File: config.mk
export PLATFORM = ihp-sg13g2
export DESIGN_NAME = b01_stream_driver
export DESIGN_NICKNAME = d
export VERILOG_FILES = /design/src/rtl/b01_stream_driver.sv
export SDC_FILE = /design/constraint.sdc
export NUM_CORES = 1
export LEC_CHECK = 0
export BUFFER_PORTS_ARGS = -buffer_cell sg13g2_buf_4
export CORE_MARGIN = 30
export CORE_UTILIZATION = 62
export DETAILED_ROUTE_END_ITERATION = 8
export PLACE_DENSITY = 0.95
export SLEW_MARGIN = 20
export SYNTH_ARGS = -nofsm -noshare
export SYNTH_HDL_FRONTEND = slang
export SYNTH_SLANG_ARGS = --single-unit
File: constraint.sdc
create_clock -name CLOCK -period 3.1 [get_ports CLOCK]
set_clock_uncertainty 0.1 [all_clocks]
set_input_delay 0.62 -clock CLOCK [delete_from_list [all_inputs] [get_ports CLOCK]]
set_output_delay 0.62 -clock CLOCK [all_outputs]
set_load 0.05 [all_outputs]
File: src/rtl/b01_stream_driver.sv
// Host-side stream driver for the b01 serial flow checker: serializes two operands
// LSB-first onto LINE1/LINE2 and deserializes the returned OUTP/OVERFLW frame.
module b01_stream_driver #(
    parameter int WIDTH   = 8,
    parameter int RET_LAT = 1
) (
    input  logic             CLOCK,
    input  logic             RESET,
    input  logic             START,
    output logic             READY,
    input  logic [WIDTH-1:0] OPA,
    input  logic [WIDTH-1:0] OPB,
    output logic             LINE1,
    output logic             LINE2,
    input  logic             OUTP,
    input  logic             OVERFLW,
    output logic [WIDTH-1:0] RESULT,
    output logic             RES_OVF,
    output logic             DONE,
    output logic             BUSY
);

    localparam logic [1:0] S_IDLE  = 2'd0;
    localparam logic [1:0] S_SHIFT = 2'd1;
    localparam logic [1:0] S_DRAIN = 2'd2;
    localparam logic [1:0] S_FIN   = 2'd3;

    localparam int CW = $clog2(WIDTH + RET_LAT + 1);
    localparam int KW = $clog2(WIDTH + 1);
    localparam int LW = $clog2(RET_LAT + 2);

    localparam logic [CW-1:0] SHIFT_LAST = CW'(WIDTH - 1);
    localparam logic [CW-1:0] DRAIN_LAST = CW'(WIDTH + RET_LAT - 1);
    localparam logic [KW-1:0] CAP_FULL   = KW'(WIDTH);
    localparam logic [LW-1:0] LAT_INIT   = LW'(RET_LAT);

    logic [1:0]       state_q, state_d;
    logic [WIDTH-1:0] sa_q, sa_d, sb_q, sb_d;
    logic             line1_q, line1_d, line2_q, line2_d;
    logic [CW-1:0]    tx_cnt_q, tx_cnt_d;
    logic [LW-1:0]    lat_cnt_q, lat_cnt_d;
    logic [KW-1:0]    cap_cnt_q, cap_cnt_d;
    logic [WIDTH-1:0] cap_q, cap_d;
    logic             ovf_acc_q, ovf_acc_d;
    logic [WIDTH-1:0] result_q, result_d;
    logic             res_ovf_q, res_ovf_d;
    logic             in_window;

    // NOTE: every always_comb output gets a default first so no path can infer a latch.
    always_comb begin
        state_d   = state_q;
        sa_d      = sa_q;
        sb_d      = sb_q;
        line1_d   = line1_q;
        line2_d   = line2_q;
        tx_cnt_d  = tx_cnt_q;
        lat_cnt_d = lat_cnt_q;
        cap_cnt_d = cap_cnt_q;
        cap_d     = cap_q;
        ovf_acc_d = ovf_acc_q;
        result_d  = result_q;
        res_ovf_d = res_ovf_q;
        in_window = 1'b0;

        // The serializer keeps only the bits not yet driven; LINE holds the current one.
        case (state_q)
            S_IDLE: begin
                if (START) begin
                    state_d   = S_SHIFT;
                    line1_d   = OPA[0];
                    line2_d   = OPB[0];
                    sa_d      = {1'b0, OPA[WIDTH-1:1]};
                    sb_d      = {1'b0, OPB[WIDTH-1:1]};
                    tx_cnt_d  = '0;
                    lat_cnt_d = LAT_INIT;
                    cap_cnt_d = '0;
                    cap_d     = '0;
                    ovf_acc_d = 1'b0;
                end
            end
            S_SHIFT: begin
                in_window = 1'b1;
                tx_cnt_d  = tx_cnt_q + CW'(1);
                if (tx_cnt_q == SHIFT_LAST) begin
                    line1_d = 1'b0;
                    line2_d = 1'b0;
                    state_d = (RET_LAT > 0) ? S_DRAIN : S_FIN;
                end else begin
                    line1_d = sa_q[0];
                    line2_d = sb_q[0];
                    sa_d    = {1'b0, sa_q[WIDTH-1:1]};
                    sb_d    = {1'b0, sb_q[WIDTH-1:1]};
                end
            end
            S_DRAIN: begin
                in_window = 1'b1;
                tx_cnt_d  = tx_cnt_q + CW'(1);
                if (tx_cnt_q == DRAIN_LAST) begin
                    state_d = S_FIN;
                end
            end
            S_FIN: begin
                state_d = S_IDLE;
            end
            default: begin
                state_d = S_IDLE;
            end
        endcase

        // OUTP trails LINE by RET_LAT cycles; the first RET_LAT window cycles carry no result.
        if (in_window) begin
            if (lat_cnt_q != '0) begin
                lat_cnt_d = lat_cnt_q - LW'(1);
            end else if (cap_cnt_q != CAP_FULL) begin
                cap_d     = {OUTP, cap_q[WIDTH-1:1]};
                cap_cnt_d = cap_cnt_q + KW'(1);
                ovf_acc_d = ovf_acc_q | OVERFLW;
            end
        end

        // The last sample lands on the same edge that enters FIN, so publish the next values.
        if (state_d == S_FIN && state_q != S_FIN) begin
            result_d  = cap_d;
            res_ovf_d = ovf_acc_d;
        end
    end

    // NOTE: sequential state uses non-blocking assignments only; blocking belongs in always_comb.
    always_ff @(posedge CLOCK) begin
        if (RESET) begin
            state_q   <= S_IDLE;
            sa_q      <= '0;
            sb_q      <= '0;
            line1_q   <= 1'b0;
            line2_q   <= 1'b0;
            tx_cnt_q  <= '0;
            lat_cnt_q <= '0;
            cap_cnt_q <= '0;
            cap_q     <= '0;
            ovf_acc_q <= 1'b0;
            result_q  <= '0;
            res_ovf_q <= 1'b0;
        end else begin
            state_q   <= state_d;
            sa_q      <= sa_d;
            sb_q      <= sb_d;
            line1_q   <= line1_d;
            line2_q   <= line2_d;
            tx_cnt_q  <= tx_cnt_d;
            lat_cnt_q <= lat_cnt_d;
            cap_cnt_q <= cap_cnt_d;
            cap_q     <= cap_d;
            ovf_acc_q <= ovf_acc_d;
            result_q  <= result_d;
            res_ovf_q <= res_ovf_d;
        end
    end

    assign READY   = (state_q == S_IDLE);
    assign BUSY    = ~READY;
    assign DONE    = (state_q == S_FIN);
    assign LINE1   = line1_q;
    assign LINE2   = line2_q;
    assign RESULT  = result_q;
    assign RES_OVF = res_ovf_q;

endmodule
==> results of run 1 <==
## power groups by stage
stage                     registers [mW]  logic [mW]  clock network [mW]
final                              0.846       0.130               0.234
after CTS                          0.845       0.129               0.240
after detailed placement           0.856       0.129                   0
after global routing               0.846       0.143               0.261
after floorplan                    0.856      0.0920                   0
after global placement             0.855       0.124                   0
## layout by cell type (no fill, tap or decap)
| master | count |
|---|---|
| nor2b_1 | 4 |
| buf_4 | 43 |
| dfrbpq_1 | 46 |
| nand2b_2 | 1 |
| nand2b_1 | 5 |
| and3_1 | 4 |
| xnor2_1 | 1 |
| a21oi_2 | 5 |
| or4_1 | 2 |
| tiehi | 46 |
| a22oi_1 | 2 |
| nor2_2 | 1 |
| a221oi_1 | 2 |
| nor4_1 | 2 |
| nor3_1 | 32 |
| buf_1 | 22 |
| nand2_1 | 14 |
| inv_1 | 17 |
| nor4_2 | 1 |
| a21o_1 | 1 |
| a21oi_1 | 34 |
| mux2_1 | 20 |
| nor2_1 | 16 |
| and2_1 | 2 |
| o21ai_1 | 23 |
| nand3_1 | 4 |
| nand3b_1 | 4 |
| or2_1 | 2 |
## worst max-delay path: stages (launching register included)
cell      delay, ns
dfrbpq_1       0.20
buf_1          0.17
or2_1          0.18
buf_1          0.19
inv_1          0.11
buf_4          0.13
## worst paths after layout
path               from  slack [ns]  endpoint  depth (start not counted)
max          state_q[0]        1.19     READY                          5
max reg2reg  state_q[0]        1.26   sb_q[6]                          9
min             sa_q[6]        0.22   sa_q[6]                          2
min reg2reg     sa_q[6]        0.22   sa_q[6]                          2
## logic make-up after synthesis
group | share of synthesized area, %
xor gates and xnor gates | 0.3256
muxes | 8.140
and+or+nand+nor | 19.33
buffers and inverters | 6.838
AOI/OAI and AO/OA | 14.65
DFF | 50.55
other | 0.1628
## area by class of cell
cell class | instances | area, sq um | area share, %
clock buffer | 9 | 130.6 | 2.439
timing repair buffer | 56 | 653.2 | 12.20
multi-input combinational | 182 | 1892 | 35.33
sequential | 46 | 2253 | 42.07
clock inverter | 2 | 10.89 | 0.2033
tie | 46 | 333.8 | 6.233
inverter | 15 | 81.65 | 1.524
## per-layer routing
| metal | GRT usage [%] | part of all wire (%) | routed length (um) | vias to the layer above |
|---|---|---|---|---|
| Metal1 | - | - | - | 1088 |
| Metal2 | 13.47 | 56 | 4544 | 939 |
| Metal3 | 7.869 | 42 | 3410 | 43 |
| Metal4 | 0.1057 | 2.2 | 176 | 0 |
| Metal5 | 0 | 0 | 0 | - |
## stage by stage
| step | hold WS [ns] | instances | setup WS, ns | instance area [sq um] | power, mW |
|---|---|---|---|---|---|
| 2_1_floorplan | 0.1747 | 307 | 1.760 | 4785 | 0.9482 |
| 3_3_place_gp | 0.1912 | 345 | 1.385 | 5215 | 0.9792 |
| 3_5_place_dp | 0.2046 | 345 | 1.294 | 5215 | 0.9843 |
| 4_1_cts | 0.2179 | 356 | 1.193 | 5356 | 1.214 |
| 5_1_grt | 0.2348 | 356 | 1.106 | 5356 | 1.250 |
| 6_report | 0.2176 | 356 | 1.186 | 5356 | 1.210 |
## state kept, by name (all words and copies together), names as in the netlist
name	count
LINE2	1
ovf_acc_q	1
state_q	2
lat_cnt_q	2
RESULT	8
sb_q	7
cap_cnt_q	4
cap_q	8
RES_OVF	1
sa_q	7
tx_cnt_q	4
LINE1	1
==> results.sh, run 1 <==
export IMPL_grt_total_usage_pct=5.199
export IMPL_power_switching_uw=208.9
export IMPL_wl_um=8131
export IMPL_rsz0062_at_grt="no"
export IMPL_postCtsSetupBuffers=0
export IMPL_finalCriticalPeriod_ns=1.914
export IMPL_die_w_um=144.8
export IMPL_comb_power_share_pct=10.8
export IMPL_timing_fmax_mhz=522.5
export IMPL_tapCellCount=0
export IMPL_synthFlopType="dfrbpq_1"
export IMPL_cap_violations=0
export IMPL_grt_overflow=0
export IMPL_maxSlewViolCount=0
export IMPL_worstSetupPathType="flip-flop to output pin"
export IMPL_fin_nets=377
export IMPL_synth_commonest_cells="46 x dfrbpq_1, 34 x a21oi_1, 32 x nor3_1"
export IMPL_leakagePower_nw=136.3
export IMPL_switching_share_pct=17.27
export IMPL_ys_ff_latch=46
export IMPL_clock_sinks=46
export IMPL_num_vias=2070
export IMPL_cp_max_fo=8
export IMPL_cp_required_ns=2.38
export IMPL_irDropWorstVdd_mv=3.025
export IMPL_htree_levels=3
export IMPL_yosysTopAreaCellShare_pct=50.55
export IMPL_start_util_pct=63.46
export IMPL_ctsResizeCount=0
export IMPL_path_clk_slew_ns=0.04
export IMPL_critPathLaunchType="flip-flop"
export IMPL_die_area_sq_um=20970
export IMPL_grt_pass1_vias=2081
export IMPL_wire_per_inst_um=22.84
export IMPL_outcome="complete, no violations"
export IMPL_synth_cells=262
export IMPL_post_route_drc_count=0
export IMPL_fillers=302
export IMPL_cp_end_kind="output pin"
export IMPL_setup_tns_ns=0
export IMPL_drv_fanout=0
export IMPL_synth_cell_types=31
export IMPL_cts_root_buf="buf_4"
export IMPL_holdBufCountCts=0
export IMPL_cp_data_arrival_time_ns=1.19
export IMPL_die_y_um=144.8
export IMPL_grt_max_degree=9
export IMPL_avgSynthCellArea_sq_um=17.02
export IMPL_syn_area_sq_um=4458
export IMPL_clk_latency_ns=0.23
export IMPL_place_gp_congestion=0.4891
export IMPL_drtIter0Drc=153
export IMPL_area_growth_syn_to_layout_pct=20.15
export IMPL_internal_power_mw=1.001
export IMPL_utilization_pct=76.24
export IMPL_synth_area_leaders="dfrbpq_1 51%, mux2_1 8.1%, a21oi_1 6.9%"
export IMPL_yosysWarnings=1
export IMPL_core_area_sq_um=7025
export IMPL_antenna_found_initial=0
export IMPL_pwr_share_seq_pct=69.9
export IMPL_num_rows=22
export IMPL_via_per_inst=5.815
export IMPL_hold_viol=0
export IMPL_first_pass_iters=4
export IMPL_io_buffers=34
export IMPL_antennaDiodeCount=0
export IMPL_power_share_clock_pct=19.3
export IMPL_drtAntennaViolNets=0
export IMPL_hp_class="flip-flop to flip-flop"
export IMPL_grt_pass1_wl_um=12720
export IMPL_period_share_pct=61.73
export IMPL_power_density_nw_per_um2=225.9
export IMPL_synth_most_common_cell="dfrbpq_1"
export IMPL_ys_seq_area_share_pct=50.55
export IMPL_tightest_slew_ns=0.5824
export IMPL_drive_gt1_share_pct=14.33
export IMPL_ioPinCount=35
export IMPL_synth_largest_area_cell="dfrbpq_1"
export IMPL_setup_viol=0
export IMPL_hpwl_um=6546
export IMPL_cts_made_buffers=9
export IMPL_cts_max_path_buffers=2
export IMPL_timing_slew_headroom_pct=76.77
export IMPL_cts_tree="done"
(Power assumes the default switching activity.)
==> inputs of run 2 (changes only) <==
--- a/config.mk
+++ b/config.mk
@@ -7,9 +7,9 @@
 export LEC_CHECK = 0
 export BUFFER_PORTS_ARGS = -buffer_cell sg13g2_buf_4
 export CORE_MARGIN = 30
-export CORE_UTILIZATION = 62
+export CORE_UTILIZATION = 52
 export DETAILED_ROUTE_END_ITERATION = 8
-export PLACE_DENSITY = 0.95
+export PLACE_DENSITY = 0.87
 export SLEW_MARGIN = 20
 export SYNTH_ARGS = -nofsm -noshare
 export SYNTH_HDL_FRONTEND = slang
==> constraint.sdc (replaced) <==
create_clock -name CLOCK -period 1.65 [get_ports CLOCK]
set_clock_uncertainty 0.1 [all_clocks]
set_input_delay 0.33 -clock CLOCK [delete_from_list [all_inputs] [get_ports CLOCK]]
set_output_delay 0.33 -clock CLOCK [all_outputs]
set_load 0.05 [all_outputs]
==> results.sh, run 2 (synthesis gave the netlist of run 1 again) <==
export IMPL_fillers=423
export IMPL_setup_tns_ns=0
export IMPL_hp_class="input pin to flip-flop"
export IMPL_internal_power_mw=1.883
export IMPL_drive_gt1_share_pct=15.92
export IMPL_top_layer="Metal4"
export IMPL_holdWs_ns=0.1487
export IMPL_grt_total_usage_pct=4.890
export IMPL_routedLengthmetal2_um=4645
export IMPL_post_route_drc_count=0
export IMPL_timing_fmax_mhz=659.4
export IMPL_post_place_ws_ns=0.2313
export IMPL_hold_path_depth=2
export IMPL_antennaDiodeCount=0
export IMPL_routed_wl_metal4_um=285
export IMPL_core_area_sq_um=8361
export IMPL_worstSetupPathType="flip-flop to output pin"
export IMPL_cp_end_kind="output pin"
export IMPL_stdcell_count=358
export IMPL_hpwl_um=6534
export IMPL_reg2reg_slack_ns=0.23
export IMPL_irDropWorstVdd_mv=3.134
export IMPL_io_buffers=34
export IMPL_cp_max_fo=7
export IMPL_ctsResizeCount=0
export IMPL_place_gp_congestion=0.4769
export IMPL_rr_startpoint="state_q[1]"
export IMPL_fin_area_sq_um=5396
export IMPL_clk_latency_ns=0.23
export IMPL_power_switching_uw=399.3
export IMPL_clock_sinks=46
export IMPL_critPathLaunchType="flip-flop"
export IMPL_grt_pass1_vias=2112
export IMPL_cts_root_buf="buf_4"
export IMPL_pwr_share_seq_pct=69.6
export IMPL_grt_pass1_wl_um=12980
export IMPL_outcome="complete, no violations"
export IMPL_postCtsSetupBuffers=0
export IMPL_cp_required_ns=1.22
export IMPL_antenna_found_initial=0
export IMPL_cts_made_buffers=9
export IMPL_switching_share_pct=17.49
export IMPL_setup_viol=0
export IMPL_worst_slack_ns=0.1335
export IMPL_metal3_length_um=3335
export IMPL_reg2reg_to="sb_q[4]"
export IMPL_drtAntennaViolNets=0
export IMPL_num_rows=24
export IMPL_htree_levels=3
export IMPL_tightest_slew_ns=0.2916
export IMPL_timing_slew_headroom_pct=88.37
export IMPL_layout_common_cells="46 x dfrbpq_1, 46 x tiehi, 43 x buf_4, 34 x a21oi_1, 32 x nor3_1"
export IMPL_comb_power_share_pct=10.9
export IMPL_start_util_pct=53.32
export IMPL_die_w_um=152.6
export IMPL_design_power_total_mw=2.282
export IMPL_power_share_clock_pct=19.5
export IMPL_grt_overflow=0
export IMPL_reg2reg_depth=7
export IMPL_tapCellCount=0
export IMPL_rsz0062_at_grt="no"
export IMPL_area_growth_syn_to_layout_pct=21.04
export IMPL_hold_end="cap_cnt_q[0]"
export IMPL_placed_area_sq_um=5253
export IMPL_cp_data_arrival_time_ns=1.09
export IMPL_holdBufCountCts=0
export IMPL_wl_um=8266
export IMPL_maxSlewViolCount=0
export IMPL_period_share_pct=91.91
export IMPL_die_area_sq_um=23280
export IMPL_grt_max_degree=9
export IMPL_ioPinCount=35
export IMPL_finalCriticalPeriod_ns=1.517
export IMPL_dp_cells=347
export IMPL_via_per_inst=5.768
export IMPL_fin_nets=379
export IMPL_leakagePower_nw=212.8
export IMPL_die_y_um=152.6
export IMPL_drtIter0Drc=174
export IMPL_cts_max_path_buffers=2
export IMPL_utilization_pct=64.54
export IMPL_power_density_nw_per_um2=422.9
export IMPL_wire_per_inst_um=23.09
export IMPL_num_vias=2065
export IMPL_cap_violations=0
export IMPL_first_pass_iters=4
export IMPL_path_clk_slew_ns=0.05
export IMPL_hold_viol=0
export IMPL_drv_fanout=0
export IMPL_cts_tree="done"
export IMPL_min_delay_start="RESET"
==> run 2: cell count changes in the layout (fill, tap and decap cells not counted) <==
cell   before  now
buf_1      22   18
buf_2       0    5
buf_8       0    1
==> run 2: final cells by class <==
type                            count  area, sq um  area share [%]
Sequential cell                    46         2253           41.76
Multi-Input combinational cell    182         1892           35.07
Timing Repair Buffer               58        693.1           12.84
Tie cell                           46        333.8           6.187
Clock buffer                        9        130.6           2.421
Inverter                           15        81.65           1.513
Clock inverter                      2        10.89          0.2017
==> run 2: worst max-delay path by stage <==
stage | startpoint | to | slack [ns] | depth (start not counted)
floorplan | state_q[0] | RESULT[7] | 0.43 | 7
global placement | START | sb_q[4] | 0.36 | 6
detailed placement | state_q[1] | sb_q[4] | 0.23 | 7
CTS | state_q[1] | BUSY | 0.07 | 4
global route | state_q[1] | BUSY | 0.06 | 4
finish | state_q[1] | BUSY | 0.13 | 4
==> run 2: power groups by stage <==
stage / logic [mW] / clock network (mW) / registers, mW
3_5_place_dp: 0.246 / 0 / 1.61
2_1_floorplan: 0.173 / 0 / 1.61
6_report: 0.249 / 0.445 / 1.59
4_1_cts: 0.247 / 0.453 / 1.59
3_3_place_gp: 0.238 / 0 / 1.61
5_1_grt: 0.272 / 0.491 / 1.59
==> run 2: worst max-delay path: stages, from the launching register on <==
cell and delay (ns):
dfrbpq_1 0.21, buf_1 0.17, or2_1 0.17, buf_2 0.15, buf_4 0.15
==> run 2: layer usage <==
layer   up-vias  track usage, %
Metal1     1098               -
Metal2      929           13.16
Metal3       38           6.996
Metal4        0          0.1345
Metal5        -               0
==> inputs of run 3 (changes only) <==
--- a/config.mk
+++ b/config.mk
@@ -5,11 +5,11 @@
 export SDC_FILE = /design/constraint.sdc
 export NUM_CORES = 1
 export LEC_CHECK = 0
-export BUFFER_PORTS_ARGS = -buffer_cell sg13g2_buf_4
 export CORE_MARGIN = 30
-export CORE_UTILIZATION = 52
+export CORE_UTILIZATION = 56
 export DETAILED_ROUTE_END_ITERATION = 8
-export PLACE_DENSITY = 0.87
+export DONT_BUFFER_PORTS = 1
+export PLACE_DENSITY = 0.86
 export SLEW_MARGIN = 20
 export SYNTH_ARGS = -nofsm -noshare
 export SYNTH_HDL_FRONTEND = slang
==> results.sh, run 3 (synthesis gave the netlist of run 1 again) <==
export IMPL_antennaDiodeCount=0
export IMPL_cp_end_kind="output pin"
export IMPL_cts_root_buf="buf_4"
export IMPL_die_w_um=149.2
export IMPL_place_gp_congestion=0.4898
export IMPL_core_area_sq_um=7720
export IMPL_grt_max_degree=34
export IMPL_drive_gt1_share_pct=5.882
export IMPL_critPathMostFrequentCell="buf_1"
export IMPL_cp_depth=4
export IMPL_hp_class="input pin to flip-flop"
export IMPL_timing_slew_headroom_pct=89.46
export IMPL_path_clk_slew_ns=0.04
export IMPL_critical_path_max_stage_delay_ns=0.23
export IMPL_critPathLaunchType="flip-flop"
export IMPL_maxSlewViolCount=0
export IMPL_ctsResizeCount=0
export IMPL_hold_viol=0
export IMPL_num_rows=23
export IMPL_hpwl_um=5953
export IMPL_setup_tns_ns=0
export IMPL_layout_common_cells="46 x dfrbpq_1, 46 x tiehi, 34 x a21oi_1, 32 x nor3_1, 23 x o21ai_1"
export IMPL_via_per_inst=5.839
export IMPL_cp_required_ns=1.22
export IMPL_drtAntennaViolNets=0
export IMPL_cp_top_family="buffers and inverters"
export IMPL_rsz0062_at_grt="no"
export IMPL_fin_nets=344
export IMPL_path_buf_inv=3
export IMPL_grt_pass1_vias=1857
export IMPL_cp_data_arrival_time_ns=1.03
export IMPL_ff_latch_area_sq_um=2253
export IMPL_path_cells="buf_1 > or2_1 > inv_1 > buf_1"
export IMPL_multi_input_area_sq_um=1892
export IMPL_tightest_slew_ns=0.2643
export IMPL_cts_tree="done"
export IMPL_wire_per_inst_um=23.71
export IMPL_die_area_sq_um=22270
export IMPL_grt_total_usage_pct=4.791
export IMPL_worstSetupPathType="flip-flop to output pin"
export IMPL_die_y_um=149.2
export IMPL_crit_slowest_cell="buf_1"
export IMPL_post_place_ws_ns=0.3143
export IMPL_stdcell_count=323
export IMPL_wl_um=7658
export IMPL_cap_violations=0
export IMPL_worst_slack_ns=0.1873
export IMPL_irDropWorstVdd_mv=5.565
export IMPL_cts_max_path_buffers=2
export IMPL_period_share_pct=88.65
export IMPL_setup_viol=0
export IMPL_ioPinCount=35
export IMPL_tapCellCount=0
export IMPL_fillers=378
export IMPL_cp_max_fo=8
export IMPL_grt_overflow=0
export IMPL_area_growth_syn_to_layout_pct=9.320
export IMPL_reg2reg_slack_ns=0.29
export IMPL_power_density_nw_per_um2=457.9
export IMPL_io_buffers=0
export IMPL_hold_path_depth=1
export IMPL_outcome="complete, no violations"
export IMPL_drtIter0Drc=142
export IMPL_num_vias=1886
export IMPL_grt_pass1_wl_um=11800
export IMPL_holdBufCountCts=0
export IMPL_antenna_found_initial=0
export IMPL_first_pass_iters=4
export IMPL_cts_made_buffers=9
export IMPL_start_util_pct=57.74
export IMPL_clk_latency_ns=0.23
export IMPL_post_route_drc_count=0
export IMPL_leakagePower_nw=201.4
export IMPL_htree_levels=3
export IMPL_timing_fmax_mhz=683.7
export IMPL_clock_sinks=46
export IMPL_drv_fanout=0
export IMPL_reg2reg_depth=6
export IMPL_dp_cells=312
export IMPL_finalCriticalPeriod_ns=1.463
export IMPL_postCtsSetupBuffers=0
run 3: cell type report:
class	count	share of cell area (%)
multi-input combinational	182	38.83
timing repair buffer	23	3.500
clock inverter	2	0.2234
inverter	15	1.675
tie	46	6.850
clock buffer	9	2.681
sequential	46	46.24
run 3: worst paths after layout:
path | start | to
hold reg to reg | ovf_acc_q | ovf_acc_q
setup / recovery | state_q[1] | READY
setup reg to reg | state_q[1] | tx_cnt_q[1]
hold / removal | RESET | cap_q[7]
run 3: through the flow:
stage,cell area [sq um],power (mW),utilization (%),hold slack (ns)
2_1_floorplan,4785,1.781,-,0.1747
3_3_place_gp,4732,1.800,61.29,0.1842
3_5_place_dp,4732,1.806,61.29,0.1904
4_1_cts,4873,2.244,63.13,0.05501
5_1_grt,4873,2.305,63.13,0.05186
6_report,4873,2.232,63.13,0.05436
run 3: worst reg2reg max path, delay by kind of cell, from the launching register on:
family / cells / stage delay (ns)
compound gates: 1 / 0.04
buf+inv: 3 / 0.51
flops: 1 / 0.20
simple gates: 2 / 0.34
run 3: power breakdown:
group | switching [mW] | internal, mW | total, mW
combinational | 0.113 | 0.0812 | 0.195
sequential | 0.0278 | 1.57 | 1.59
clock | 0.238 | 0.204 | 0.442
run 3: metal layers:
layer	vias to the layer above	wire length, um	global-route usage (%)
Metal1	1023	-	-
Metal2	837	4105	12.07
Metal3	26	3434	7.587
Metal4	0	118	0
Metal5	-	0	0
